### config.mk
export PLATFORM = ihp-sg13g2
export DESIGN_NAME = pipe_hazard_ctrl
export DESIGN_NICKNAME = d
export VERILOG_FILES = /design/src/rtl/pipe_hazard_ctrl.sv
export SDC_FILE = /design/constraint.sdc
export NUM_CORES = 1
export LEC_CHECK = 0
export ABC_CLOCK_PERIOD_IN_PS = 3000
export BUFFER_PORTS_ARGS = -buffer_cell sg13g2_buf_4
export CAP_MARGIN = 40
export CORE_MARGIN = 20
export CORE_UTILIZATION = 60
export CTS_CLUSTER_SIZE = 6
export DETAILED_ROUTE_END_ITERATION = 10
export PLACE_DENSITY = 0.81
export SYNTH_ARGS = -nofsm -noshare
export SYNTH_HDL_FRONTEND = slang
export SYNTH_SLANG_ARGS = --single-unit
### constraint.sdc
create_clock -name i_clk -period 3 [get_ports i_clk]
set_input_delay 0 -clock i_clk [delete_from_list [all_inputs] [get_ports i_clk]]
set_output_delay 0 -clock i_clk [all_outputs]
set_load 0.02 [all_outputs]
### src/rtl/pipe_hazard_ctrl.sv
// Issue scheduler beside decode: RAW scoreboard, stall/flush/freeze sequencing.
// Optional squash of the shadow instruction on redirect: define PIPE_CTRL_SPEC_SQUASH_EN.
module pipe_hazard_ctrl #(
  parameter int NUM_REGS     = 32,
  parameter int PEND_W       = 2,
  parameter int FLUSH_CYCLES = 2,
  parameter int CNT_W        = 16
) (
  input  logic             i_clk,
  input  logic             i_rst_n,
  input  logic             i_id_valid,
  input  logic [4:0]       i_id_rs1_idx,
  input  logic             i_id_rs1_used,
  input  logic [4:0]       i_id_rs2_idx,
  input  logic             i_id_rs2_used,
  input  logic [4:0]       i_id_rd_idx,
  input  logic             i_id_reg_write,
  input  logic             i_wb_write_enable,
  input  logic [4:0]       i_wb_write_idx,
  input  logic             i_ex_redirect,
  input  logic             i_mem_busy,
  output logic             o_issue,
  output logic             o_fetch_stall,
  output logic             o_decode_stall,
  output logic             o_decode_flush,
  output logic             o_execute_flush,
  output logic [1:0]       o_state_out,
  output logic             o_sb_error,
  output logic [CNT_W-1:0] o_hazard_stall_cnt,
  output logic [CNT_W-1:0] o_flush_cnt
);

  // state  | meaning
  // RUN    | issuing normally
  // STALL  | RAW hazard or full pending counter, bubble into execute
  // FLUSH  | post-redirect bubbles, r_flush_left cycles remain
  // FREEZE | memory busy, whole pipe held; r_resume holds the state to return to
  typedef enum logic [1:0] {S_RUN = 2'd0, S_STALL = 2'd1, S_FLUSH = 2'd2, S_FREEZE = 2'd3} state_t;

  localparam int FC_W = (FLUSH_CYCLES > 1) ? $clog2(FLUSH_CYCLES) : 1;
  localparam logic [PEND_W-1:0] PEND_MAX = {PEND_W{1'b1}};

  state_t            r_state, r_resume;
  logic [FC_W-1:0]   r_flush_left;
  logic [PEND_W-1:0] r_pend [NUM_REGS];
  logic              r_sb_error;
  logic [CNT_W-1:0]  r_hazard_stall_cnt, r_flush_total;

  state_t            w_eff_state, w_next_state;
  logic [FC_W-1:0]   w_flush_left_next;
  logic [PEND_W-1:0] w_pend_next [NUM_REGS];
  logic              w_hazard, w_redirect_any, w_redirect_acc, w_stall_cyc, w_underflow;
  logic              w_squash;
  logic [4:0]        w_squash_rd;

  assign w_eff_state    = (r_state == S_FREEZE) ? r_resume : r_state;
  assign w_redirect_any = i_ex_redirect && !i_mem_busy;

  assign w_hazard = i_id_valid && (
      (i_id_rs1_used  && (i_id_rs1_idx != 5'd0) && (r_pend[i_id_rs1_idx] != '0)) ||
      (i_id_rs2_used  && (i_id_rs2_idx != 5'd0) && (r_pend[i_id_rs2_idx] != '0)) ||
      (i_id_reg_write && (i_id_rd_idx  != 5'd0) && (r_pend[i_id_rd_idx] == PEND_MAX)));

  always_comb begin
    o_issue           = 1'b0;
    o_fetch_stall     = 1'b0;
    o_decode_stall    = 1'b0;
    o_decode_flush    = 1'b0;
    w_next_state      = w_eff_state;
    w_flush_left_next = r_flush_left;
    w_redirect_acc    = 1'b0;
    w_stall_cyc       = 1'b0;
    if (i_mem_busy) begin
      o_fetch_stall  = 1'b1;
      o_decode_stall = 1'b1;
      w_next_state   = S_FREEZE;
    end else if (w_eff_state == S_FLUSH) begin
      o_decode_flush = 1'b1;
      if (w_redirect_any) begin
        w_flush_left_next = FC_W'(FLUSH_CYCLES - 1);
      end else if (r_flush_left <= FC_W'(1)) begin
        w_flush_left_next = '0;
        w_next_state      = S_RUN;
      end else begin
        w_flush_left_next = r_flush_left - FC_W'(1);
      end
    end else if (w_redirect_any) begin
      o_decode_flush = 1'b1;
      w_redirect_acc = 1'b1;
      if (FLUSH_CYCLES > 1) begin
        w_next_state      = S_FLUSH;
        w_flush_left_next = FC_W'(FLUSH_CYCLES - 1);
      end else begin
        w_next_state = S_RUN;
      end
    end else if (w_hazard) begin
      o_fetch_stall  = 1'b1;
      o_decode_stall = 1'b1;
      o_decode_flush = 1'b1;
      w_stall_cyc    = 1'b1;
      w_next_state   = S_STALL;
    end else begin
      o_issue      = i_id_valid;
      w_next_state = S_RUN;
    end
  end

`ifdef PIPE_CTRL_SPEC_SQUASH_EN
  logic       r_hist_valid;
  logic [4:0] r_hist_rd;

  // History is held while frozen so a redirect arriving after the freeze still sees its shadow.
  always_ff @(posedge i_clk) begin
    if (!i_rst_n) begin
      r_hist_valid <= 1'b0;
      r_hist_rd    <= 5'd0;
    end else if (!i_mem_busy) begin
      r_hist_valid <= o_issue && i_id_reg_write && (i_id_rd_idx != 5'd0);
      r_hist_rd    <= i_id_rd_idx;
    end
  end

  assign w_squash        = w_redirect_any && r_hist_valid;
  assign w_squash_rd     = r_hist_rd;
  assign o_execute_flush = w_redirect_any;
`else
  assign w_squash        = 1'b0;
  assign w_squash_rd     = 5'd0;
  assign o_execute_flush = 1'b0;
`endif

  always_comb begin
    int v;
    v           = 0;
    w_underflow = 1'b0;
    for (int r = 0; r < NUM_REGS; r++) begin
      w_pend_next[r] = '0;
      if (r != 0) begin
        v = int'(r_pend[r]);
        if (o_issue && i_id_reg_write && (i_id_rd_idx == 5'(r))) v = v + 1;
        if (i_wb_write_enable && (i_wb_write_idx == 5'(r)))       v = v - 1;
        if (w_squash && (w_squash_rd == 5'(r)))                    v = v - 1;
        if (v < 0) begin
          v           = 0;
          w_underflow = 1'b1;
        end else if (v > int'(PEND_MAX)) begin
          v = int'(PEND_MAX);
        end
        w_pend_next[r] = PEND_W'(v);
      end
    end
  end

  always_ff @(posedge i_clk) begin
    if (!i_rst_n) begin
      r_state            <= S_RUN;
      r_resume           <= S_RUN;
      r_flush_left       <= '0;
      r_sb_error         <= 1'b0;
      r_hazard_stall_cnt <= '0;
      r_flush_total      <= '0;
      for (int r = 0; r < NUM_REGS; r++) r_pend[r] <= '0;
    end else begin
      r_state      <= w_next_state;
      r_flush_left <= w_flush_left_next;
      if (i_mem_busy) r_resume <= w_eff_state;
      for (int r = 0; r < NUM_REGS; r++) r_pend[r] <= w_pend_next[r];
      if (w_underflow) r_sb_error <= 1'b1;
      if (w_stall_cyc && (r_hazard_stall_cnt != '1)) r_hazard_stall_cnt <= r_hazard_stall_cnt + 1'b1;
      if (w_redirect_acc && (r_flush_total != '1)) r_flush_total <= r_flush_total + 1'b1;
    end
  end

  assign o_state_out        = r_state;
  assign o_sb_error         = r_sb_error;
  assign o_hazard_stall_cnt = r_hazard_stall_cnt;
  assign o_flush_cnt        = r_flush_total;

endmodule

==> run_summary.xml, run 1 <==
<?xml version="1.0" encoding="UTF-8"?>
<metrics>
  <group name="outcome">
    <metric name="status" unit="">finished, violations left</metric>
    <metric name="failed_checks" unit="">max-fanout violations</metric>
  </group>
  <group name="sta">
    <metric name="totalNegativeSetupSlack" unit="ns">0</metric>
    <metric name="report.final.slew_viol_count" unit="">0</metric>
    <metric name="final-hold-violation-count" unit="">0</metric>
    <metric name="post-route-worst-setup-slack" unit="ns">0.2146</metric>
    <metric name="period_needed" unit="ns">2.785</metric>
    <metric name="fin_skew" unit="ns">0.01407</metric>
    <metric name="rsz0062_at_grt" unit="">false</metric>
    <metric name="layout_worst_path_cycle_share" unit="%">92.85</metric>
    <metric name="worst_slew_margin_relative_to_its_limit" unit="%">82.68</metric>
    <metric name="setup_violation_total_in_the_final_timing_report" unit="">0</metric>
    <metric name="fanout_violations" unit="">1</metric>
    <metric name="worst-slew-pin-transition" unit="ns">0.4342</metric>
    <metric name="clock.fmax" unit="GHz">0.3590</metric>
  </group>
  <group name="routing">
    <metric name="drt_pre_antenna_iters" unit="">5</metric>
    <metric name="routed_wirelength" unit="mm">32.40</metric>
    <metric name="drt.antenna.violating_nets" unit="">0</metric>
    <metric name="route.detailed.drc" unit="">0</metric>
    <metric name="detail_route.iter0.violations" unit="">712</metric>
    <metric name="num_vias" unit="">7906</metric>
    <metric name="routed_via_density" unit="">6.644</metric>
    <metric name="drt-wirelength-per-cell" unit="um">27.22</metric>
  </group>
  <group name="placed_design">
    <metric name="port-buffer-count" unit="">67</metric>
    <metric name="hpwlAfterDp" unit="mm">25.23</metric>
    <metric name="pre_cts_ws" unit="ns">0.3754</metric>
    <metric name="globalplace.congestion" unit="">0.5833</metric>
  </group>
  <group name="synthesis">
    <metric name="postSynth.topFlopCell" unit="">sg13g2_dfrbpq_1</metric>
    <metric name="ys_top_cells_by_area" unit="">sg13g2_dfrbpq_1 33%, sg13g2_nor2_1 6.8%, sg13g2_xnor2_1 4.8%</metric>
    <metric name="portion_of_synthesized_cell_area_occupied_by_the_leading_cell_type" unit="%">32.51</metric>
    <metric name="yosys.area.top_type" unit="">sg13g2_dfrbpq_1</metric>
    <metric name="mappedNetlistArea" unit="um2">14920</metric>
    <metric name="syn-instance-count" unit="">1048</metric>
    <metric name="syn-mean-instance-area" unit="um2">14.23</metric>
    <metric name="synth-seq-area-share" unit="%">32.51</metric>
    <metric name="synthTopCellsByCount" unit="">140 x sg13g2_nor2_1, 99 x sg13g2_dfrbpq_1, 85 x sg13g2_nand2_1, 74 x sg13g2_nand3_1, 63 x sg13g2_a21oi_1</metric>
    <metric name="synth.most_common_cell" unit="">sg13g2_nor2_1</metric>
    <metric name="count_of_state_elements_after_synthesis" unit="">99</metric>
    <metric name="synth_warnings" unit="">1</metric>
    <metric name="synth.lib_cells_used.distinct" unit="">41</metric>
  </group>
  <group name="floorplanning">
    <metric name="fp.dieH" unit="um">197.7</metric>
    <metric name="design.portCount" unit="">69</metric>
    <metric name="dieArea" unit="um2">39070</metric>
    <metric name="initial_core_util" unit="%">61.13</metric>
    <metric name="placeable_core_region" unit="um2">24400</metric>
    <metric name="die-width" unit="um">197.7</metric>
    <metric name="std_cell_rows" unit="">41</metric>
    <metric name="tap_cell_count" unit="">0</metric>
  </group>
  <group name="worst_setup_path">
    <metric name="slowest_stage" unit="">sg13g2_nor4_2</metric>
    <metric name="crit_path_cell_trace" unit="">nor2_1, mux4_1, a221oi_1, nand2_1, nand4_1, buf_1, buf_1, nor4_2, nor4_1, nor4_1, and4_1, a21oi_2</metric>
    <metric name="worstSetupEndpointType" unit="">register</metric>
    <metric name="crit_required" unit="ns">3.18</metric>
    <metric name="cp.buffers_inverters" unit="">2</metric>
    <metric name="slowest_delay" unit="ns">0.38</metric>
    <metric name="cpLargestDelayFamily" unit="">simple AND/OR/NAND/NOR gates</metric>
    <metric name="cp_data_arrival_time" unit="ns">2.96</metric>
    <metric name="worstSetupStartpointType" unit="">register</metric>
    <metric name="worst-path-max-fanout" unit="">8</metric>
    <metric name="setup.worst_path.class" unit="">register to register</metric>
  </group>
  <group name="flow_run">
    <metric name="max_cap_viol_count" unit="">0</metric>
  </group>
  <group name="cells_and_area">
    <metric name="areaGrowthSynthToFinish" unit="%">10.59</metric>
    <metric name="post_route_cells_drive_above_1_share" unit="%">9.832</metric>
    <metric name="finalNetCount" unit="">1208</metric>
    <metric name="antenna_cells" unit="">0</metric>
  </group>
  <group name="grt">
    <metric name="via_count_of_the_first_global_routing_pass" unit="">7471</metric>
    <metric name="grt_max_degree" unit="">17</metric>
    <metric name="globalRouteTotalUtil" unit="%">11.00</metric>
    <metric name="globalRoute.totalOverflow" unit="">0</metric>
    <metric name="grt_antenna_before_repair" unit="">0</metric>
    <metric name="grt_first_pass_wirelength" unit="mm">49.79</metric>
  </group>
  <group name="clock_tree">
    <metric name="clk-insertion-delay-late" unit="ns">0.31</metric>
    <metric name="post_cts_resize_count" unit="">0</metric>
    <metric name="tritoncts_clock_tree" unit="">built</metric>
    <metric name="cts.path.max_buffers" unit="">2</metric>
    <metric name="clk_pin_slew_worst_paths" unit="ns">0.03</metric>
    <metric name="cts-buffers-inserted" unit="">17</metric>
    <metric name="ctsHtreeMaxLevel" unit="">4</metric>
    <metric name="clkSinkCount" unit="">99</metric>
    <metric name="cts_setup_buffers" unit="">0</metric>
    <metric name="cts_root_buffer" unit="">sg13g2_buf_8</metric>
  </group>
  <group name="min_path">
    <metric name="min-delay-path-class" unit="">input port to register</metric>
  </group>
  <group name="pwr">
    <metric name="power.ir.vdd_worst" unit="V">0.004052</metric>
    <metric name="total_power" unit="mW">3.268</metric>
    <metric name="static-leakage-power" unit="nW">582.7</metric>
    <metric name="power.density" unit="nW/um2">198.1</metric>
  </group>
</metrics>
-- worst paths after layout --
path,start,endpoint,slack [ns],depth (start not counted)
setup / recovery,r_pend[20][0],o_sb_error,0.21,12
hold reg to reg,o_hazard_stall_cnt[15],o_hazard_stall_cnt[15],0.31,2
setup reg to reg,r_pend[20][0],o_sb_error,0.21,12
hold / removal,i_wb_write_idx[1],r_pend[29][1],0.07,3
-- power breakdown --
group	switching, mW	internal (mW)	total (mW)
Combinational	0.146	0.0921	0.239
Clock	0.418	0.812	1.23
Sequential	0.00408	1.79	1.80
Total	0.568	2.70	3.27
-- layout make-up --
type,count,area [um2]
multi-input combinational,777,8332
fill,1195,7904
inverter,62,353.8
sequential,99,4850
timing repair buffer,122,1415
clock inverter,13,70.76
clock buffer,17,749.3
tie,100,725.8
-- stage by stage --
step                cell area [um2]  utilization (%)  instances  hold WS [ns]
finish                        16500            67.61       1190       0.06904
floorplan                     15630                -       1146       0.05847
detailed placement            15610            63.98       1156        0.1826
global route                  16500            67.61       1190       0.07243
global placement              15610            63.98       1156        0.1824
CTS                           16500            67.61       1190       0.05641
-- state kept, by name, summed over array words and instances (netlist names) --
| name | count |
|---|---|
| o_state_out | 2 |
| r_pend | 62 |
| o_flush_cnt | 16 |
| o_sb_error | 1 |
| r_resume | 2 |
| o_hazard_stall_cnt | 16 |
-- tightest hold or removal path, cell delays in order --
cell,delay [ns]
sg13g2_buf_4,0.07
sg13g2_nor3_1,0.09
sg13g2_a221oi_1,0.12
-- cells by family (layout without fill, tap and decap cells) --
group / after synthesis / count (layout) / synth area share [%]
and+or+nand+nor: 525 / 525 / 32.56
buffers and inverters: 170 / 214 / 11.53
AOI/OAI and AO/OA: 148 / 148 / 10.35
DFF: 99 / 99 / 32.51
xor gates and xnor gates: 65 / 65 / 6.325
muxes: 39 / 39 / 6.617
other: 2 / 100 / 0.09731
-- cell usage in the layout, fill, tap and decap left out, types with 11 or more instances in the layout --
cell type	instances
sg13g2_nor2_1	140
sg13g2_dfrbpq_1	99
sg13g2_tiehi	99
sg13g2_nand2_1	85
sg13g2_nand3_1	74
sg13g2_inv_1	70
sg13g2_buf_4	67
sg13g2_a21oi_1	63
sg13g2_xnor2_1	49
sg13g2_buf_1	47
sg13g2_o21ai_1	41
sg13g2_nor4_1	37
sg13g2_nor3_1	37
sg13g2_and2_1	29
sg13g2_a221oi_1	27
sg13g2_mux2_1	25
sg13g2_nor2b_1	20
sg13g2_nor4_2	17
sg13g2_nand4_1	16
sg13g2_and3_1	16
sg13g2_xor2_1	16
sg13g2_buf_16	16
sg13g2_nand2b_1	15
sg13g2_nand3b_1	15
sg13g2_mux4_1	14
sg13g2_a21o_1	11
-- repair_timing --
action | 4_1_cts | 5_1_grt
endpoints found under the setup margin | 0 | 0
hold endpoints to repair | 8 | 0
hold buffers | 4 | 0
-- metal layers --
| metal | GRT usage, % | vias up | wire [um] |
|---|---|---|---|
| Metal1 | - | 3869 | - |
| Metal3 | 17.56 | 444 | 14480 |
| Metal5 | 0 | - | 127 |
| Metal4 | 0.8789 | 16 | 2748 |
| Metal2 | 26.66 | 3577 | 15040 |
Power figures use the tool's default switching activity.
==> run 2: changes to the inputs <==
CELL_PAD_IN_SITES_DETAIL_PLACEMENT = 1   (was unset)
CELL_PAD_IN_SITES_GLOBAL_PLACEMENT = 1   (was unset)
CORE_UTILIZATION = 53   (was 60)
PLACE_DENSITY = unset   (was 0.81)
PLACE_DENSITY_LB_ADDON = 0.1   (was unset)
RECOVER_POWER = 50   (was unset)
==> run 2 against run 1 <==
Compared with the run above:
- the flow still finishes with violations (max-fanout violations)
- clock-buffer cell count stayed put
- final area is 1.4% lower
- die area is 10% higher
==> run_summary.xml, run 2 (synthesis results as in run 1) <==
<?xml version="1.0" encoding="UTF-8"?>
<metrics>
  <group name="outcome">
    <metric name="status" unit="">finished, violations left</metric>
    <metric name="failed_checks" unit="">max-fanout violations</metric>
  </group>
  <group name="placed_design">
    <metric name="port-buffer-count" unit="">67</metric>
    <metric name="post_dp_cell_area" unit="um2">15690</metric>
    <metric name="globalplace.congestion" unit="">0.5641</metric>
    <metric name="hpwlAfterDp" unit="mm">29.67</metric>
  </group>
  <group name="cells_and_area">
    <metric name="layout.cells.most_common_list" unit="">140 x sg13g2_nor2_1, 99 x sg13g2_dfrbpq_1, 99 x sg13g2_tiehi, 95 x sg13g2_buf_1, 85 x sg13g2_nand2_1</metric>
    <metric name="number_of_fill_cells" unit="">1958</metric>
    <metric name="layout.area.seq" unit="um2">4850</metric>
    <metric name="post_route_cells_drive_above_1_share" unit="%">6.162</metric>
    <metric name="layout_commonest_cell" unit="">sg13g2_nor2_1</metric>
    <metric name="antenna_cells" unit="">0</metric>
    <metric name="layout.cell_area.non_filler" unit="um2">16270</metric>
    <metric name="finalNetCount" unit="">1219</metric>
    <metric name="max_reg_flops" unit="">62</metric>
    <metric name="areaGrowthSynthToFinish" unit="%">9.086</metric>
    <metric name="registers.top_by_ff_count" unit="">r_pend</metric>
    <metric name="total_area_of_multi_input_combinational_cells" unit="um2">8288</metric>
  </group>
  <group name="sta">
    <metric name="worst_slew_margin_relative_to_its_limit" unit="%">83.18</metric>
    <metric name="worst-slew-pin-transition" unit="ns">0.4217</metric>
    <metric name="totalNegativeSetupSlack" unit="ns">0</metric>
    <metric name="clock.fmax" unit="GHz">0.3662</metric>
    <metric name="fanout_violations" unit="">1</metric>
    <metric name="layout_worst_path_cycle_share" unit="%">91.01</metric>
    <metric name="final-hold-violation-count" unit="">0</metric>
    <metric name="rsz0062_at_grt" unit="">false</metric>
    <metric name="setup_violation_total_in_the_final_timing_report" unit="">0</metric>
    <metric name="fin_hold_ws" unit="ns">0.1432</metric>
    <metric name="period_needed" unit="ns">2.730</metric>
    <metric name="report.final.slew_viol_count" unit="">0</metric>
    <metric name="fin_skew" unit="ns">0.005680</metric>
  </group>
  <group name="worst_setup_path">
    <metric name="cp_data_arrival_time" unit="ns">2.91</metric>
    <metric name="worst-r2r-cell-count" unit="">13</metric>
    <metric name="critical_path_cell_count" unit="">13</metric>
    <metric name="slowest_stage" unit="">sg13g2_dlygate4sd3_1</metric>
    <metric name="crit-reg2reg-capture" unit="">o_state_out[0]</metric>
    <metric name="crit_path_cell_trace" unit="">nor2_1, mux4_1, nand2_1, nand3_1, nand4_1, buf_1, buf_1, buf_1, nor2_1, nand2_1, a21o_1, and2_1, dlygate4sd3_1</metric>
    <metric name="setup.worst_path.class" unit="">register to register</metric>
    <metric name="worst-path-max-fanout" unit="">8</metric>
    <metric name="slowest_delay" unit="ns">0.37</metric>
    <metric name="crit_required" unit="ns">3.18</metric>
    <metric name="cpMostUsedCell" unit="">sg13g2_buf_1</metric>
    <metric name="cpLargestDelayFamily" unit="">simple AND/OR/NAND/NOR gates</metric>
    <metric name="worstSetupEndpointType" unit="">register</metric>
    <metric name="critical_path.reg2reg.startpoint" unit="">r_pend[18][0]</metric>
    <metric name="worstSetupStartpointType" unit="">register</metric>
    <metric name="cp.buffers_inverters" unit="">4</metric>
    <metric name="setup_slack_reg_to_reg" unit="ns">0.27</metric>
  </group>
  <group name="clock_tree">
    <metric name="cts_root_buffer" unit="">sg13g2_buf_8</metric>
    <metric name="cts_setup_buffers" unit="">0</metric>
    <metric name="cts-buffers-inserted" unit="">17</metric>
    <metric name="clkSinkCount" unit="">99</metric>
    <metric name="clk_pin_slew_worst_paths" unit="ns">0.03</metric>
    <metric name="ctsHtreeMaxLevel" unit="">4</metric>
    <metric name="cts.path.max_buffers" unit="">2</metric>
    <metric name="clk-insertion-delay-late" unit="ns">0.30</metric>
    <metric name="tritoncts_clock_tree" unit="">built</metric>
  </group>
  <group name="floorplanning">
    <metric name="design.portCount" unit="">69</metric>
    <metric name="initial_core_util" unit="%">54.78</metric>
    <metric name="die-width" unit="um">207.8</metric>
    <metric name="tap_cell_count" unit="">0</metric>
    <metric name="placeable_core_region" unit="um2">27230</metric>
    <metric name="std_cell_rows" unit="">43</metric>
    <metric name="dieArea" unit="um2">43160</metric>
    <metric name="fp.dieH" unit="um">207.8</metric>
  </group>
  <group name="grt">
    <metric name="grt_antenna_before_repair" unit="">0</metric>
    <metric name="globalRouteTotalUtil" unit="%">11.67</metric>
    <metric name="via_count_of_the_first_global_routing_pass" unit="">8028</metric>
    <metric name="globalRoute.totalOverflow" unit="">0</metric>
    <metric name="grt_first_pass_wirelength" unit="mm">57.13</metric>
    <metric name="grt_max_degree" unit="">17</metric>
  </group>
  <group name="flow_run">
    <metric name="max_cap_viol_count" unit="">0</metric>
  </group>
  <group name="min_path">
    <metric name="whs_endpoint" unit="">r_pend[4][0]</metric>
    <metric name="whs_path_depth" unit="">6</metric>
    <metric name="hold_path_startpoint" unit="">i_wb_write_idx[0]</metric>
    <metric name="min-delay-path-class" unit="">input port to register</metric>
  </group>
  <group name="routing">
    <metric name="num_vias" unit="">7881</metric>
    <metric name="drt-wirelength-per-cell" unit="um">31.20</metric>
    <metric name="routed_wirelength" unit="mm">37.47</metric>
    <metric name="route.detailed.drc" unit="">0</metric>
    <metric name="detail_route.iter0.violations" unit="">459</metric>
    <metric name="drt_pre_antenna_iters" unit="">5</metric>
    <metric name="drt.antenna.violating_nets" unit="">0</metric>
    <metric name="routed_via_density" unit="">6.562</metric>
  </group>
  <group name="pwr">
    <metric name="static-leakage-power" unit="nW">623.8</metric>
    <metric name="total_power" unit="mW">3.291</metric>
    <metric name="power.ir.vdd_worst" unit="V">0.01070</metric>
    <metric name="power.density" unit="nW/um2">202.2</metric>
  </group>
</metrics>
==> run 2: timing repair <==
| action | CTS | global route |
|---|---|---|
| gates resized for setup | 0 | 0 |
| hold endpoints to repair | 8 | 0 |
| hold buffers | 5 | 0 |
==> run 2: worst max path at each step <==
stage,from,end,slack (ns)
4_1_cts,r_pend[18][0],o_sb_error,0.38
3_3_place_gp,i_id_rd_idx[3],o_sb_error,0.42
6_report,r_pend[18][0],o_state_out[0],0.27
5_1_grt,r_pend[18][0],o_state_out[0],0.13
2_1_floorplan,r_pend[18][0],o_sb_error,1.06
3_5_place_dp,i_id_rd_idx[3],o_sb_error,0.39
==> run 2: layout make-up <==
type                    count  share of cell area, %
repair buffers            133                  7.616
multi-input cells         777                  50.94
clock buffers              17                  4.605
tie cells                 100                  4.460
flip-flops and latches     99                  29.81
inverters                  62                  2.141
clock inverters            13                 0.4349
==> run 2: power by group <==
group	switching, mW	internal, mW	total [mW]
clock network	0.433	0.812	1.25
registers	0.00422	1.79	1.80
logic	0.157	0.0895	0.247
==> run 2: metrics by stage <==
step | cells | util [%] | setup WS (ns)
3_5_place_dp | 1166 | 57.63 | 0.3924
5_1_grt | 1201 | 59.76 | 0.1263
3_3_place_gp | 1166 | 57.63 | 0.4189
2_1_floorplan | 1146 | - | 1.056
4_1_cts | 1201 | 60.94 | 0.3832
6_report | 1201 | 59.76 | 0.2696
==> run 2: layer usage <==
layer / vias to the layer above / routed length [um] / track usage (%)
Metal1: 3891 / - / -
Metal2: 3707 / 18610 / 28.47
Metal3: 275 / 16940 / 18.98
Metal4: 8 / 1849 / 0.2805
Metal5: - / 77 / 0
==> run 2: tightest hold or removal path: stages <==
cell and delay [ns]:
sg13g2_buf_4 0.08, sg13g2_nor2_1 0.06, sg13g2_nand3_1 0.07, sg13g2_nand2b_1 0.08, sg13g2_nand2_1 0.05, sg13g2_a221oi_1 0.06
==> run 3: changes to the inputs <==
CORE_ASPECT_RATIO = 1.5   (was unset)
==> run 3 against run 2 <==
Compared with the run above:
- the run still ends with max-fanout violations unresolved
- setup slack worse by 0.026 ns
- maximum frequency down 0.94%
- cell count unchanged
- sequential power about the same
- global-route usage down 0.17 points
- die area up 0.64%
- clock power about the same
- critical path type unchanged
- largest cell class unchanged
- largest power group unchanged
==> run_summary.xml, run 3 (synthesis results as in run 1) <==
<?xml version="1.0" encoding="UTF-8"?>
<metrics>
  <group name="placed_design">
    <metric name="hpwlAfterDp" unit="mm">29.36</metric>
    <metric name="port-buffer-count" unit="">67</metric>
    <metric name="globalplace.congestion" unit="">0.5627</metric>
    <metric name="post-place-cells" unit="">1167</metric>
  </group>
  <group name="floorplanning">
    <metric name="design.portCount" unit="">69</metric>
    <metric name="tap_cell_count" unit="">0</metric>
    <metric name="die-width" unit="um">177.0</metric>
    <metric name="placeable_core_region" unit="um2">27410</metric>
    <metric name="dieArea" unit="um2">43440</metric>
    <metric name="fp.dieH" unit="um">245.5</metric>
    <metric name="initial_core_util" unit="%">54.43</metric>
    <metric name="std_cell_rows" unit="">53</metric>
  </group>
  <group name="cells_and_area">
    <metric name="layout.cells.most_common_list" unit="">140 x sg13g2_nor2_1, 99 x sg13g2_buf_1, 99 x sg13g2_dfrbpq_1, 99 x sg13g2_tiehi, 85 x sg13g2_nand2_1</metric>
    <metric name="instances_no_fill" unit="">1201</metric>
    <metric name="number_of_fill_cells" unit="">1954</metric>
    <metric name="antenna_cells" unit="">0</metric>
    <metric name="finalNetCount" unit="">1219</metric>
    <metric name="areaGrowthSynthToFinish" unit="%">8.953</metric>
    <metric name="post_route_cells_drive_above_1_share" unit="%">5.912</metric>
    <metric name="max_reg_flops" unit="">62</metric>
    <metric name="layout_commonest_cell" unit="">sg13g2_nor2_1</metric>
    <metric name="registers.top_by_ff_count" unit="">r_pend</metric>
  </group>
  <group name="routing">
    <metric name="drt-wirelength-per-cell" unit="um">30.73</metric>
    <metric name="num_vias" unit="">7899</metric>
    <metric name="routed_wirelength" unit="mm">36.91</metric>
    <metric name="route.detailed.drc" unit="">0</metric>
    <metric name="drt_pre_antenna_iters" unit="">5</metric>
    <metric name="detail_route.iter0.violations" unit="">676</metric>
    <metric name="drt.antenna.violating_nets" unit="">0</metric>
    <metric name="routed_via_density" unit="">6.577</metric>
  </group>
  <group name="clock_tree">
    <metric name="clk_pin_slew_worst_paths" unit="ns">0.03</metric>
    <metric name="tritoncts_clock_tree" unit="">built</metric>
    <metric name="cts_root_buffer" unit="">sg13g2_buf_8</metric>
    <metric name="cts-buffers-inserted" unit="">17</metric>
    <metric name="post_cts_resize_count" unit="">0</metric>
    <metric name="ctsHtreeMaxLevel" unit="">4</metric>
    <metric name="clk-insertion-delay-late" unit="ns">0.31</metric>
    <metric name="cts.path.max_buffers" unit="">2</metric>
    <metric name="clkSinkCount" unit="">99</metric>
    <metric name="cts_setup_buffers" unit="">0</metric>
  </group>
  <group name="sta">
    <metric name="fanout_violations" unit="">1</metric>
    <metric name="layout_worst_path_cycle_share" unit="%">91.88</metric>
    <metric name="report.final.slew_viol_count" unit="">0</metric>
    <metric name="totalNegativeSetupSlack" unit="ns">0</metric>
    <metric name="worst_slew_margin_relative_to_its_limit" unit="%">77.17</metric>
    <metric name="rsz0062_at_grt" unit="">false</metric>
    <metric name="fin_hold_ws" unit="ns">0.05997</metric>
    <metric name="clock.fmax" unit="GHz">0.3628</metric>
    <metric name="period_needed" unit="ns">2.756</metric>
    <metric name="worst-slew-pin-transition" unit="ns">0.5723</metric>
    <metric name="setup_violation_total_in_the_final_timing_report" unit="">0</metric>
    <metric name="final-hold-violation-count" unit="">0</metric>
    <metric name="fin_skew" unit="ns">0.01459</metric>
  </group>
  <group name="worst_setup_path">
    <metric name="crit-reg2reg-capture" unit="">o_sb_error</metric>
    <metric name="worst-path-max-fanout" unit="">8</metric>
    <metric name="critical_path.reg2reg.startpoint" unit="">r_pend[18][0]</metric>
    <metric name="worstSetupStartpointType" unit="">register</metric>
    <metric name="crit_required" unit="ns">3.17</metric>
    <metric name="cp_data_arrival_time" unit="ns">2.93</metric>
    <metric name="worstSetupEndpointType" unit="">register</metric>
    <metric name="setup.worst_path.class" unit="">register to register</metric>
    <metric name="worst-r2r-cell-count" unit="">12</metric>
    <metric name="setup_slack_reg_to_reg" unit="ns">0.24</metric>
  </group>
  <group name="grt">
    <metric name="grt_max_degree" unit="">17</metric>
    <metric name="grt_first_pass_wirelength" unit="mm">56.56</metric>
    <metric name="grt_antenna_before_repair" unit="">0</metric>
    <metric name="via_count_of_the_first_global_routing_pass" unit="">7947</metric>
    <metric name="globalRouteTotalUtil" unit="%">11.50</metric>
    <metric name="globalRoute.totalOverflow" unit="">0</metric>
  </group>
  <group name="outcome">
    <metric name="status" unit="">finished, violations left</metric>
    <metric name="failed_checks" unit="">max-fanout violations</metric>
  </group>
  <group name="min_path">
    <metric name="min-delay-path-class" unit="">input port to register</metric>
    <metric name="whs_endpoint" unit="">r_pend[23][1]</metric>
    <metric name="hold_path_startpoint" unit="">i_id_rd_idx[4]</metric>
    <metric name="whs_path_depth" unit="">5</metric>
  </group>
  <group name="pwr">
    <metric name="static-leakage-power" unit="nW">639.7</metric>
    <metric name="power.ir.vdd_worst" unit="V">0.007481</metric>
    <metric name="power.density" unit="nW/um2">202.4</metric>
  </group>
  <group name="flow_run">
    <metric name="max_cap_viol_count" unit="">0</metric>
  </group>
</metrics>
## run 3: changes by cell type in the layout (fill, tap and decap cells not counted)
cell,before,now
sg13g2_buf_1,95,99
sg13g2_buf_2,2,0
sg13g2_buf_4,31,30
sg13g2_dlygate4sd3_1,5,4
## run 3: worst max-delay path by stage
stage | start | endpoint | slack [ns] | depth (start not counted)
2_1_floorplan | r_pend[18][0] | o_sb_error | 1.06 | 13
3_3_place_gp | i_id_rd_idx[1] | o_sb_error | 0.37 | 15
3_5_place_dp | i_id_rd_idx[1] | o_sb_error | 0.30 | 15
4_1_cts | r_pend[6][0] | o_sb_error | 0.31 | 12
5_1_grt | r_pend[6][0] | o_sb_error | 0.09 | 12
6_report | r_pend[18][0] | o_sb_error | 0.24 | 12
## run 3: timing repair
| action | 4_1_cts | 5_1_grt |
|---|---|---|
| hold buffers | 4 | 0 |
| hold endpoints to repair | 7 | 0 |
| endpoints found under the setup margin | 0 | 0 |
## run 3: metal layers
metal,global-route usage (%),vias to the layer above,wire (um)
Metal3,15.12,349,13900
Metal5,0,-,31
Metal4,1.708,4,3502
Metal2,31.12,3655,19480
Metal1,-,3891,-
## run 3: cell type report
type | count | area, um2 | area share [%]
repair buffers | 133 | 1219 | 7.503
multi-input cells | 777 | 8288 | 51.00
clock buffers | 17 | 749.3 | 4.611
inverters | 62 | 348.4 | 2.144
clock inverters | 13 | 70.76 | 0.4354
tie cells | 100 | 725.8 | 4.466
flip-flops and latches | 99 | 4850 | 29.84
## run 3: power by group
| part | switching (mW) | internal, mW | total [mW] |
|---|---|---|---|
| logic | 0.149 | 0.0878 | 0.237 |
| registers | 0.00483 | 1.79 | 1.80 |
| clock network | 0.440 | 0.812 | 1.25 |
| total | 0.594 | 2.69 | 3.29 |
## run 3: worst max-delay path, stage by stage, from the launching register on
cell and delay [ns]:
sg13g2_dfrbpq_1 0.22, sg13g2_and2_1 0.13, sg13g2_mux4_1 0.21, sg13g2_mux2_1 0.12, sg13g2_a221oi_1 0.21, sg13g2_nand4_1 0.24
sg13g2_buf_1 0.20, sg13g2_buf_1 0.22, sg13g2_nor4_2 0.35, sg13g2_nor4_1 0.19, sg13g2_nor4_1 0.26, sg13g2_and4_1 0.22
sg13g2_a21oi_2 0.05
## run 3: stage by stage
stage	setup WS (ns)	utilization (%)	instance area, um2	total power, mW
3_5_place_dp	0.3031	57.27	15690	2.050
6_report	0.2437	59.30	16250	3.289
3_3_place_gp	0.3702	57.27	15690	2.047
5_1_grt	0.09414	59.30	16250	3.375
4_1_cts	0.3075	60.50	16580	3.309
2_1_floorplan	1.056	-	15630	1.990
